[src/rtl/comm_pkg.sv]
// Shared types and constants for the frame scheduler.
// Frame layout: header, seq, payload, checksum.
package comm_pkg;

  typedef enum logic [2:0] {
    IDLE,
    LOAD,
    ISSUE,
    WAIT_ACK,
    WAIT_DONE,
    NEXT
  } state_e;

  localparam logic [7:0] FRAME_HDR = 8'hA5;
  localparam int FRAME_LEN_MAX = 11;
  localparam int FRAME_LEN_MIN = 7;

  function automatic logic [3:0] last_idx(
    input bit inc_max
  );
    return inc_max ? 4'(FRAME_LEN_MAX - 1)
                   : 4'(FRAME_LEN_MIN - 1);
  endfunction

endpackage

[src/rtl/tick_gen.sv]
// Free-running period counter; one-clock tick on wrap.
// PERIOD = 0 ties the tick off.
module tick_gen #(
  parameter int PERIOD = 0
) (
  input  logic clock,
  input  logic reset,
  output logic tick
);

  if (PERIOD == 0) begin : g_off
    logic unused_in;
    assign unused_in = clock ^ reset;
    assign tick = 1'b0;
  end else begin : g_on
    localparam int CW = (PERIOD > 1) ? $clog2(PERIOD) : 1;
    logic [CW-1:0] cnt_q, cnt_d;

    always_comb begin
      tick  = (cnt_q == CW'(PERIOD - 1));
      cnt_d = tick ? '0 : cnt_q + 1'b1;
    end

    always_ff @(posedge clock) begin
      if (!reset) cnt_q <= '0;
      else        cnt_q <= cnt_d;
    end
  end

endmodule

[src/rtl/tx_frame_sched.sv]
// Snapshots channel data and streams it as a checksummed
// frame to the UART transmitter, one byte per handshake.
module tx_frame_sched
  import comm_pkg::*;
#(
  parameter int PERIOD      = 0,
  parameter bit INCLUDE_MAX = 1,
  parameter int ACK_TIMEOUT = 64
) (
  input  logic        clock,
  input  logic        reset,
  input  logic        capture,
  input  logic [31:0] ch_data,
  input  logic [31:0] ch_max,
  input  logic        tx_ready,
  output logic        send,
  output logic [7:0]  data,
  output logic        busy,
  output logic        frame_done,
  output logic        overrun,
  output logic        tx_error
);

  localparam logic [3:0] LAST = last_idx(INCLUDE_MAX);
  localparam int TW = $clog2(ACK_TIMEOUT + 1);

  state_e        state_q, state_d;
  logic [7:0]    seq_q, seq_d;
  logic          pend_q, pend_d;
  logic [3:0]    idx_q, idx_d;
  logic [7:0]    csum_q, csum_d;
  logic [63:0]   buf_q, buf_d;
  logic [TW-1:0] tmo_q, tmo_d;

  logic       tick;
  logic       trig;
  logic [2:0] pidx;
  logic [7:0] byte_sel;

  tick_gen #(.PERIOD(PERIOD)) u_tick (
    .clock (clock),
    .reset (reset),
    .tick  (tick)
  );

  assign trig = capture | tick;

  always_comb begin
    pidx = 3'(idx_q - 4'd2);
    unique case (1'b1)
      (idx_q == 4'd0): byte_sel = FRAME_HDR;
      (idx_q == 4'd1): byte_sel = seq_q;
      (idx_q == LAST): byte_sel = csum_q;
      default:         byte_sel = buf_q[{pidx, 3'b000} +: 8];
    endcase
  end

  always_comb begin
    state_d    = state_q;
    seq_d      = seq_q;
    pend_d     = pend_q;
    idx_d      = idx_q;
    csum_d     = csum_q;
    buf_d      = buf_q;
    tmo_d      = tmo_q;
    send       = 1'b0;
    frame_done = 1'b0;
    overrun    = 1'b0;
    tx_error   = 1'b0;

    // Only one trigger can be queued behind the running frame.
    if (state_q != IDLE && trig) begin
      if (pend_q) overrun = 1'b1;
      else        pend_d  = 1'b1;
    end

    unique case (state_q)
      IDLE: begin
        if (trig || pend_q) state_d = LOAD;
      end
      LOAD: begin
        buf_d   = {ch_max, ch_data};
        idx_d   = '0;
        csum_d  = '0;
        state_d = ISSUE;
      end
      ISSUE: begin
        if (tx_ready) begin
          send    = 1'b1;
          tmo_d   = '0;
          state_d = WAIT_ACK;
        end
      end
      WAIT_ACK: begin
        if (!tx_ready) begin
          state_d = WAIT_DONE;
        end else if (tmo_q == TW'(ACK_TIMEOUT - 1)) begin
          tx_error = 1'b1;
          state_d  = IDLE;
        end else begin
          tmo_d = tmo_q + 1'b1;
        end
      end
      WAIT_DONE: begin
        if (tx_ready) begin
          if (idx_q != 4'd0 && idx_q != LAST)
            csum_d = csum_q + byte_sel;
          state_d = NEXT;
        end
      end
      NEXT: begin
        if (idx_q == LAST) begin
          frame_done = 1'b1;
          seq_d      = seq_q + 8'd1;
          state_d    = (pend_q || trig) ? LOAD : IDLE;
        end else begin
          idx_d   = idx_q + 4'd1;
          state_d = ISSUE;
        end
      end
      default: state_d = IDLE;
    endcase

    if (state_d == LOAD) pend_d = 1'b0;
  end

  assign busy = (state_q != IDLE);
  assign data = (state_q inside {ISSUE, WAIT_ACK, WAIT_DONE})
              ? byte_sel : 8'h00;

  always_ff @(posedge clock) begin
    if (!reset) begin
      state_q <= IDLE;
      seq_q   <= '0;
      pend_q  <= 1'b0;
      idx_q   <= '0;
      csum_q  <= '0;
      buf_q   <= '0;
      tmo_q   <= '0;
    end else begin
      state_q <= state_d;
      seq_q   <= seq_d;
      pend_q  <= pend_d;
      idx_q   <= idx_d;
      csum_q  <= csum_d;
      buf_q   <= buf_d;
      tmo_q   <= tmo_d;
    end
  end

endmodule

[config.mk]
export PLATFORM = asap7
export DESIGN_NAME = tx_frame_sched
export DESIGN_NICKNAME = d
export VERILOG_FILES = /design/src/rtl/comm_pkg.sv /design/src/rtl/tick_gen.sv /design/src/rtl/tx_frame_sched.sv
export SDC_FILE = /design/constraint.sdc
export NUM_CORES = 1
export LEC_CHECK = 0
export BUFFER_PORTS_ARGS = -buffer_cell BUFx2_ASAP7_75t_R
export CAP_MARGIN = 5
export CORE_AREA = 1 1 12.3 12.5
export CORNER = TC
export DETAILED_ROUTE_END_ITERATION = 8
export DIE_AREA = 0 0 13.3 13.5
export GPL_TIMING_DRIVEN = 0
export MAX_ROUTING_LAYER = M5
export PLACE_DENSITY = 0.95
export RECOVER_POWER = 100
export SLEW_MARGIN = 20
export SYNTH_ARGS = -nofsm -noshare
export SYNTH_HDL_FRONTEND = slang
export SYNTH_HIERARCHICAL = 1
export SYNTH_MINIMUM_KEEP_SIZE = 0
export SYNTH_SLANG_ARGS = --single-unit
[constraint.sdc]
# times in ps, capacitances in fF
create_clock -name clock -period 911 [get_ports clock]
set_clock_uncertainty 15 [all_clocks]
set_input_delay 91.1 -clock clock [delete_from_list [all_inputs] [get_ports clock]]
set_output_delay 91.1 -clock clock [all_outputs]
set_load 3 [all_outputs]
==> impl_metrics.py, run 1 <==
metrics = {
    "drt": {
        "vias": 6047,
        "drt_first_pass_iters": 5,
        "drtIter0Drc": 151,
        "wirelength_mm": 1.684,
        "wl_per_cell_um": 2.095,
        "vias_per_cell": 7.521,
        "drtAntennaViolNets": 0,
        "drc": 0,
    },
    "cells_and_area": {
        "n_antenna_cell": 0,
        "final_layout_size_suffix_gt1_share_pct": 44.03,
        "final_nets": 785,
        "instances_no_fill": 804,
        "areaGrowthSynthToFinish_pct": 12.33,
    },
    "floorplanning": {
        "coreArea_um2": 127.4,
        "ios": 81,
        "dieArea_um2": 179.6,
        "rows": 42,
        "die_x_um": 13.30,
        "die_y_um": 13.50,
        "start_util_pct": 61.36,
    },
    "power": {
        "power_density_nw_per_um2": 4882,
        "p_leak_uw": 0.08349,
        "ir_drop_uv": 2552,
    },
    "min_path": {
        "min-delay-start": "ch_data[6]",
        "hold_end": "buf_q[6]",
        "holdPathStages": 2,
        "min_path_type": "input port to flip-flop",
    },
    "setup_path": {
        "rrSetupSlack_ps": 403,
        "arrival_ps": 469,
        "start_kind": "flip-flop",
        "required_ps": 805,
        "worstSetupPathType": "flip-flop to output port",
        "timing.rr.end": "csum_q[7]",
        "crit_path_end_kind": "output port",
        "critPathMaxFanout": 10,
        "reg2reg_from": "idx_q[0]",
        "reg2reg_depth": 11,
    },
    "synth": {
        "synth_common_cells": "109 x NAND2x1, 97 x OA211x2, 95 x DFFHQNx1",
        "yosysWarningCount": 33,
        "ys_ff_latch": 95,
        "synth.largest_area_cell": "DFFHQNx1",
        "yosysTopAreaCellShare_pct": 35.45,
        "syn_area_um2": 78.15,
        "synthCells": 625,
        "seq_area_frac_synth_pct": 35.45,
        "avgSynthCellArea_um2": 0.1250,
        "yosys-top-cells-area": "DFFHQNx1 35%, OA211x2 14%, NAND2x1 12%",
        "synth_fp_nets": 694,
        "yosys.cell_types.count": 39,
        "async_reset_ff_share_pct": 0,
        "synth_most_common_cell": "NAND2x1",
        "ys.flop_type": "DFFHQNx1",
    },
    "grt": {
        "grt_use_m4_pct": 3.022,
        "grt_pass1_wl_mm": 2.685,
        "grt_start_max_net_pins": 15,
        "grt_pass1_vias": 5826,
        "use_m3_pct": 24.71,
        "top_usage_layer": "M2",
        "track_usage_pct": 15.10,
        "global_route.usage.m2_pct": 25.48,
        "grt_remaining_overflow": 0,
    },
    "place": {
        "dp_hpwl_mm": 1.320,
        "dpl.cell_count": 789,
        "io_buffers": 80,
        "gp_congestion": 0.7373,
    },
    "clocking": {
        "clk_latency_ps": 67,
        "clock-sinks": 95,
        "cts_tree": "built",
        "cts_resized": 0,
        "cts-root-buf": "BUFx4",
        "cts_max_level": 3,
        "clk_pin_slew_ps": 28,
        "cts_setup_buffers": 0,
        "cts_made_buffers": 9,
        "holdBufCountCts": 0,
        "cts_buffer_depth": 2,
    },
    "sta": {
        "slew_violations": 0,
        "worstMarginPinSlew_ps": 69.11,
        "max_freq_mhz": 1738,
        "setup_tns_ps": 0,
        "hold_viol_final": 0,
        "rsz0062_at_grt": "no",
        "relSlewSlack_pct": 78.40,
        "holdWs_ps": 37.10,
        "finalSetupViolations": 0,
        "min_period_over_period_pct": 63.16,
        "min_period_ps": 575.4,
    },
    "flow_run": {
        "drv_cap": 0,
    },
    "run_status": {
        "status": "finished, final reports clean",
    },
}
power breakdown:
| part | switching, µW | total [µW] | leakage (µW) | internal [µW] |
|---|---|---|---|---|
| registers | 24.0 | 199 | 0.0212 | 175 |
| clock network | 40.8 | 68.6 | 0.00186 | 27.7 |
| logic | 77.9 | 161 | 0.0605 | 83.0 |
| total | 143 | 429 | 0.0835 | 286 |
cell families (layout without fill, tap and decap cells):
| family | count (synthesis) | after routing | share of synthesized area, % |
|---|---|---|---|
| adder cells (fa/ha/maj) | 6 | 6 | 1.101 |
| XOR/XNOR | 7 | 7 | 1.437 |
| AND/OR/NAND/NOR | 235 | 235 | 27.13 |
| buffers and inverters | 103 | 198 | 8.302 |
| AO/OA/AOI/OAI | 178 | 178 | 26.53 |
| other | 1 | 1 | 0.05597 |
| flip-flops | 95 | 95 | 35.45 |
area by class of cell:
class                           count  area, µm²
Tie cell                            1    0.04374
Timing Repair Buffer               80      5.832
Clock buffer                       13      1.385
Fill cell                         622      39.58
Tap cell                           84      2.449
Clock inverter                      2     0.1750
Inverter                           55      2.406
Buffer                             48      3.893
Multi-Input combinational cell    426      43.90
Sequential cell                    95      27.70
worst max path at each step:
stage	to	slack, ps	cells past startpoint	start
final	data[7]	336	9	idx_q[0]
after global routing	data[7]	327	9	idx_q[0]
after global placement	data[6]	438	10	idx_q[0]
after detailed placement	csum_q[7]	435	11	idx_q[0]
after floorplan	csum_q[4]	468	14	idx_q[1]
after CTS	data[6]	359	10	idx_q[0]
cell usage in the layout, fill, tap and decap left out, types with 3 or more instances in the layout:
cell type,n
OA211x2,97
NAND2x1,109
AND2x2,24
AND4x1,6
AO21x1,19
OR3x1,34
INVx1,55
XOR2x2,3
OR4x1,3
OA31x2,4
AOI21x1,4
AND3x1,23
MAJx2,5
AO32x1,6
OAI21x1,10
NOR3x1,5
BUFx4,9
OR2x2,8
NOR2x1,21
DFFHQNx1,95
OA21x2,25
BUFx2,123
AO22x1,3
BUFx3,4
XNOR2x2,4
sequential cells by signal (all words and copies together) (netlist names):
| signal | count |
|---|---|
| buf_q | 64 |
| csum_q | 8 |
| seq_q | 8 |
| tmo_q | 7 |
| idx_q | 4 |
| state_q | 3 |
| pend_q | 1 |
through the flow:
stage | setup slack (ps) | area, µm² | util (%) | total power (µW)
2_1_floorplan | 468.0 | 78.15 | - | 336.7
3_3_place_gp | 438.5 | 86.43 | 67.86 | 361.0
3_5_place_dp | 434.6 | 86.43 | 67.86 | 364.2
4_1_cts | 359.1 | 87.99 | 69.08 | 428.4
5_1_grt | 326.9 | 87.79 | 68.92 | 441.3
6_report | 335.6 | 87.79 | 68.92 | 428.6
per-layer routing:
metal | vias to the layer above | part of all wire [%] | routed length [µm]
M1 | 2351 | - | -
M2 | 3192 | 35 | 588
M3 | 436 | 51 | 851
M4 | 68 | 11 | 184
M5 | 0 | 3.6 | 60
M6 | 0 | 0 | 0
M7 | - | 0 | 0
worst max-delay path, cell delays in order, from the launching register on:
cell and delay (ps):
DFFHQNx1 79, INVx1 44, BUFx2 44, BUFx2 38, OA211x2 44, OR3x1 29
AO32x1 34, BUFx2 36, AND2x2 28, BUFx2 23
(Power assumes the default switching activity.)
==> run 2: changes to the inputs <==
CORE_AREA = 1 1 13.3 13.5   (was 1 1 12.3 12.5)
DIE_AREA = 0 0 14.3 14.5   (was 0 0 13.3 13.5)
PLACE_DENSITY = 0.86   (was 0.95)
clock period = 510 ps   (was 911 ps; I/O delays follow)
==> run 2 against run 1 <==
  * Utilization shrank 7.4 points
  * Critical path type unchanged
  * Largest power group unchanged
  * Global-route usage shrank 1.6 points
  * Highest routed layer unchanged
  * Clock-buffer cell count shrank 1
  * Via count grew 4.7%
  * Critical path depth grew 1
  * Non-clock buffer count grew 65
  * Largest cell class unchanged
  * Worst setup slack lost 320 ps
==> impl_metrics.py, run 2 (synthesis gave the netlist of run 1 again) <==
metrics = {
    "run_status": {
        "status": "finished, final reports clean",
    },
    "cells_and_area": {
        "largest_register": "buf_q",
        "instances_no_fill": 878,
        "final_layout_size_suffix_gt1_share_pct": 48.98,
        "final_nets": 850,
        "areaGrowthSynthToFinish_pct": 19.83,
        "final_common_cell": "BUFx2",
        "largest_register_ffs": 64,
        "reg_top3": "buf_q: 64 flops, csum_q: 8 flops, seq_q: 8 flops",
        "most-common-layout-cells": "185 x BUFx2, 109 x NAND2x1, 97 x OA211x2, 94 x DFFHQNx1, 54 x INVx1",
        "n_antenna_cell": 0,
    },
    "drt": {
        "wl_per_cell_um": 1.998,
        "drt_first_pass_iters": 6,
        "drtAntennaViolNets": 0,
        "drc": 0,
        "drtIter0Drc": 200,
        "wirelength_mm": 1.754,
        "vias_per_cell": 7.214,
        "vias": 6334,
    },
    "grt": {
        "grt_pass1_wl_mm": 2.806,
        "grt_pass1_vias": 5950,
        "grt_start_max_net_pins": 18,
        "grt_remaining_overflow": 0,
        "track_usage_pct": 13.45,
    },
    "floorplanning": {
        "die_x_um": 14.30,
        "dieArea_um2": 207.4,
        "rows": 46,
        "die_y_um": 14.50,
        "start_util_pct": 51.33,
        "ios": 81,
        "coreArea_um2": 152.2,
    },
    "sta": {
        "relSlewSlack_pct": 78.42,
        "slew_violations": 0,
        "max_freq_mhz": 2003,
        "min_period_over_period_pct": 97.88,
        "setup_tns_ps": 0,
        "rsz0062_at_grt": "no",
        "min_period_ps": 499.2,
        "finalSetupViolations": 0,
        "hold_viol_final": 0,
        "worstMarginPinSlew_ps": 69.07,
    },
    "clocking": {
        "cts_max_level": 3,
        "cts_buffer_depth": 2,
        "clk_latency_ps": 69,
        "clock-sinks": 95,
        "cts-root-buf": "BUFx4",
        "cts_made_buffers": 9,
        "clk_pin_slew_ps": 32,
        "cts_tree": "built",
    },
    "setup_path": {
        "required_ps": 444,
        "endpoint": "data[6]",
        "reg2reg_from": "idx_q[1]",
        "start_kind": "flip-flop",
        "rrSetupSlack_ps": 13,
        "startpoint": "idx_q[0]",
        "arrival_ps": 433,
        "reg2reg_depth": 14,
        "worstSetupPathType": "flip-flop to output port",
        "crit_path_end_kind": "output port",
        "timing.rr.end": "csum_q[4]",
        "critPathMaxFanout": 10,
    },
    "place": {
        "io_buffers": 80,
        "gp_congestion": 0.6898,
        "dpl.cell_count": 797,
        "dp_hpwl_mm": 1.317,
    },
    "min_path": {
        "min_path_type": "input port to flip-flop",
    },
    "power": {
        "power_density_nw_per_um2": 8560,
        "p_leak_uw": 0.08861,
        "total_power_uw": 801.6,
        "ir_drop_uv": 2762,
    },
    "flow_run": {
        "drv_cap": 0,
    },
}
-- run 2: area by class of cell --
class	count	area, µm²
fillers	725	58.60
multi-input cells	426	43.90
flip-flops and latches	95	27.72
repair buffers	145	10.57
plain buffers	48	3.791
well taps	92	2.683
inverters	55	2.420
clock buffers	12	1.589
clock inverters	4	0.9331
tie cells	1	0.04374
-- run 2: worst min-delay path by stage --
stage / startpoint / depth (start not counted) / endpoint
6_report: reset / 3 / idx_q[2]
4_1_cts: reset / 3 / csum_q[5]
3_5_place_dp: tmo_q[6] / 2 / tmo_q[6]
2_1_floorplan: tmo_q[6] / 2 / tmo_q[6]
5_1_grt: reset / 3 / csum_q[5]
3_3_place_gp: tmo_q[6] / 2 / tmo_q[6]
-- run 2: repair_timing --
action	in CTS	in global routing
hold buffers	64	0
hold endpoints to repair	64	0
setup endpoints to repair	1	1
pin swaps	0	0
setup buffers	1	0
resized for setup	1	1
-- run 2: critical path: stages (launching register included) --
cell and delay [ps]:
DFFHQNx2 72, BUFx3 34, BUFx2 36, OA211x2 44
OR3x1 33, NAND3x1 24, AND3x1 28, BUFx2 31
NOR2x1 15, AND2x2 21, BUFx2 23
-- run 2: where the power goes --
part | switching (µW) | leakage (µW) | total, µW | internal (µW)
Sequential | 43.5 | 0.0212 | 356 | 313
Combinational | 142 | 0.0647 | 296 | 155
Clock | 84.2 | 0.00272 | 149 | 65.0
-- run 2: metrics by stage --
step           instance area (µm²)  hold slack [ps]  setup slack (ps)  util, %
2_1_floorplan                78.15            49.87             67.05        -
3_3_place_gp                 86.66            51.65             36.34    56.92
3_5_place_dp                 86.66            52.73             32.38    56.92
4_1_cts                      93.95            1.374             7.250    61.71
5_1_grt                      93.65           0.5804             1.539    61.51
6_report                     93.65            1.650             10.83    61.51
-- run 2: layer usage --
metal	GRT usage (%)	wire, µm	vias to the layer above
M7	-	0	-
M6	-	0	0
M5	2.195	47	0
M4	3.226	178	62
M3	22.07	900	463
M2	22.45	628	3327
M1	-	-	2482
==> run 3: changes to the inputs <==
CELL_PAD_IN_SITES_DETAIL_PLACEMENT = 2   (was default)
CELL_PAD_IN_SITES_GLOBAL_PLACEMENT = 2   (was default)
CORE_AREA = 1 1 16.3 16.5   (was 1 1 13.3 13.5)
DIE_AREA = 0 0 17.3 17.5   (was 0 0 14.3 14.5)
REMOVE_ABC_BUFFERS = 1   (was default)
==> run 3 against run 2 <==
  * Worst setup slack lost 1.6 ps
  * Hold slack gained 9.8 ps
  * Die area grew 46%
  * Largest power group unchanged
  * Non-clock buffer count shrank 26
  * Sequential power is essentially flat
  * Combinational power grew 3%
  * Global-route usage shrank 2.9 points
  * Sequential share of layout area grew 0.23 points
  * Flip-flop and latch count is the same
  * Clock power shrank 15%
  * Cell count shrank 0.46%
  * Clock-buffer cell count grew 2
==> impl_metrics.py, run 3 (synthesis gave the netlist of run 1 again) <==
metrics = {
    "sta": {
        "holdWs_ps": 11.45,
        "max_freq_mhz": 1997,
        "rsz0062_at_grt": "yes",
        "min_period_ps": 500.7,
        "hold_viol_final": 0,
        "relSlewSlack_pct": 32.99,
        "slew_violations": 0,
        "min_period_over_period_pct": 98.18,
        "worstMarginPinSlew_ps": 214.4,
        "setup_tns_ps": 0,
        "setup_slack_ps": 9.264,
        "finalSetupViolations": 0,
    },
    "cells_and_area": {
        "regArea_um2": 27.75,
        "largest_register_ffs": 64,
        "most-common-layout-cells": "144 x BUFx2, 109 x NAND2x1, 97 x OA211x2, 93 x DFFHQNx1, 54 x INVx1",
        "final_nets": 824,
        "utilization_pct": 39.70,
        "largest_register": "buf_q",
        "areaGrowthSynthToFinish_pct": 19.05,
        "n_antenna_cell": 0,
        "fill_cells": 1446,
        "final_common_cell": "BUFx2",
        "reg_top3": "buf_q: 64 flops, csum_q: 8 flops, seq_q: 8 flops",
        "final_layout_size_suffix_gt1_share_pct": 48.03,
        "multiInputGateArea_um2": 44.08,
    },
    "clocking": {
        "cts_buffer_depth": 2,
        "cts_made_buffers": 9,
        "cts_tree": "built",
        "clk_latency_ps": 67,
        "clock-sinks": 95,
        "clk_pin_slew_ps": 29,
        "cts_max_level": 3,
        "cts-root-buf": "BUFx4",
    },
    "drt": {
        "drtAntennaViolNets": 0,
        "drt_first_pass_iters": 3,
        "drtIter0Drc": 187,
        "wirelength_mm": 2.004,
        "drc": 0,
        "vias": 6031,
        "wl_per_cell_um": 2.293,
        "vias_per_cell": 6.900,
    },
    "setup_path": {
        "arrival_ps": 540,
        "required_ps": 549,
        "startpoint": "idx_q[1]",
        "critPathMaxFanout": 37,
        "crit_chain": "BUFx16f -> BUFx16f -> XOR2x2 -> OR3x1 -> AO33x2 -> FAx1 -> MAJx2 -> MAJx2 -> XNOR2x2 -> OA21x2 -> NOR2x1 -> OA21x2",
        "crit_path_end_kind": "flip-flop",
        "start_kind": "flip-flop",
        "worstSetupPathType": "flip-flop to flip-flop",
        "slowest_stage": "DFFHQNx3",
        "reg2reg_from": "idx_q[1]",
        "slowest_delay_ps": 76,
    },
    "grt": {
        "track_usage_pct": 10.53,
        "grt_pass1_wl_mm": 3.157,
        "grt_remaining_overflow": 0,
        "grt_start_max_net_pins": 94,
        "grt_pass1_vias": 6194,
    },
    "floorplanning": {
        "rows": 57,
        "die_y_um": 17.50,
        "coreArea_um2": 234.4,
        "ios": 81,
        "dieArea_um2": 302.8,
        "die_x_um": 17.30,
        "start_util_pct": 33.35,
    },
    "place": {
        "place_ws_ps": -113.3,
        "io_buffers": 80,
        "gp_congestion": 0.5922,
        "dp_hpwl_mm": 1.337,
    },
    "power": {
        "total_power_uw": 785.6,
        "p_leak_uw": 0.08971,
        "power_density_nw_per_um2": 8444,
        "ir_drop_uv": 2086,
    },
    "min_path": {
        "min_path_type": "input port to flip-flop",
        "min-delay-start": "tx_ready",
    },
    "run_status": {
        "status": "finished, final reports clean",
    },
    "flow_run": {
        "drv_cap": 0,
    },
}
## run 3: where the power goes
group	switching [µW]	total [µW]	internal (µW)
Combinational	141	305	164
Sequential	42.2	355	313
Clock	76.0	126	49.7
Total	260	786	526
## run 3: worst paths after layout
kind	end	slack (ps)	cells after the start
worst max-delay path	csum_q[4]	9	12
worst min-delay path	state_q[2]	11	3
worst max register to register	csum_q[4]	9	12
worst min register to register	tmo_q[6]	53	2
## run 3: final cells by class
class / count / area share, %
multi-input combinational: 426 / 47.37
timing repair buffer: 167 / 14.84
inverter: 55 / 2.617
clock inverter: 2 / 0.1567
tap: 114 / 3.573
clock buffer: 14 / 1.567
tie: 1 / 0.04701
sequential: 95 / 29.82
## run 3: worst max-delay path: cells and delay by family, from the launching register on
kind | cells | cell delay (ps)
DFF | 1 | 76
buffers and inverters | 2 | 60
and+or+nand+nor | 2 | 49
AOI/OAI and AO/OA | 3 | 96
xor gates and xnor gates | 2 | 82
adders and majority gates | 3 | 96
## run 3: routing by layer
| layer | GRT usage (%) | wire length, µm |
|---|---|---|
| M7 | - | 0 |
| M6 | - | 0 |
| M5 | 2.252 | 62 |
| M4 | 1.771 | 89 |
| M3 | 17.94 | 1058 |
| M2 | 17.11 | 794 |
## run 3: what timing repair did
| item | 4_1_cts | 5_1_grt |
|---|---|---|
| pin swaps | 2 | 3 |
| resized for setup | 3 | 4 |
| setup endpoints to repair | 15 | 4 |
| setup buffers | 3 | 7 |
| gates cloned | 0 | 0 |
| hold buffers | 64 | 0 |
| hold endpoints to repair | 64 | 0 |
## run 3: stage by stage
stage | instance area (µm²) | cells
3_3_place_gp | 83.24 | 771
3_5_place_dp | 85.53 | 784
5_1_grt | 93.04 | 874
4_1_cts | 92.22 | 867
6_report | 93.04 | 874
2_1_floorplan | 74.08 | 577
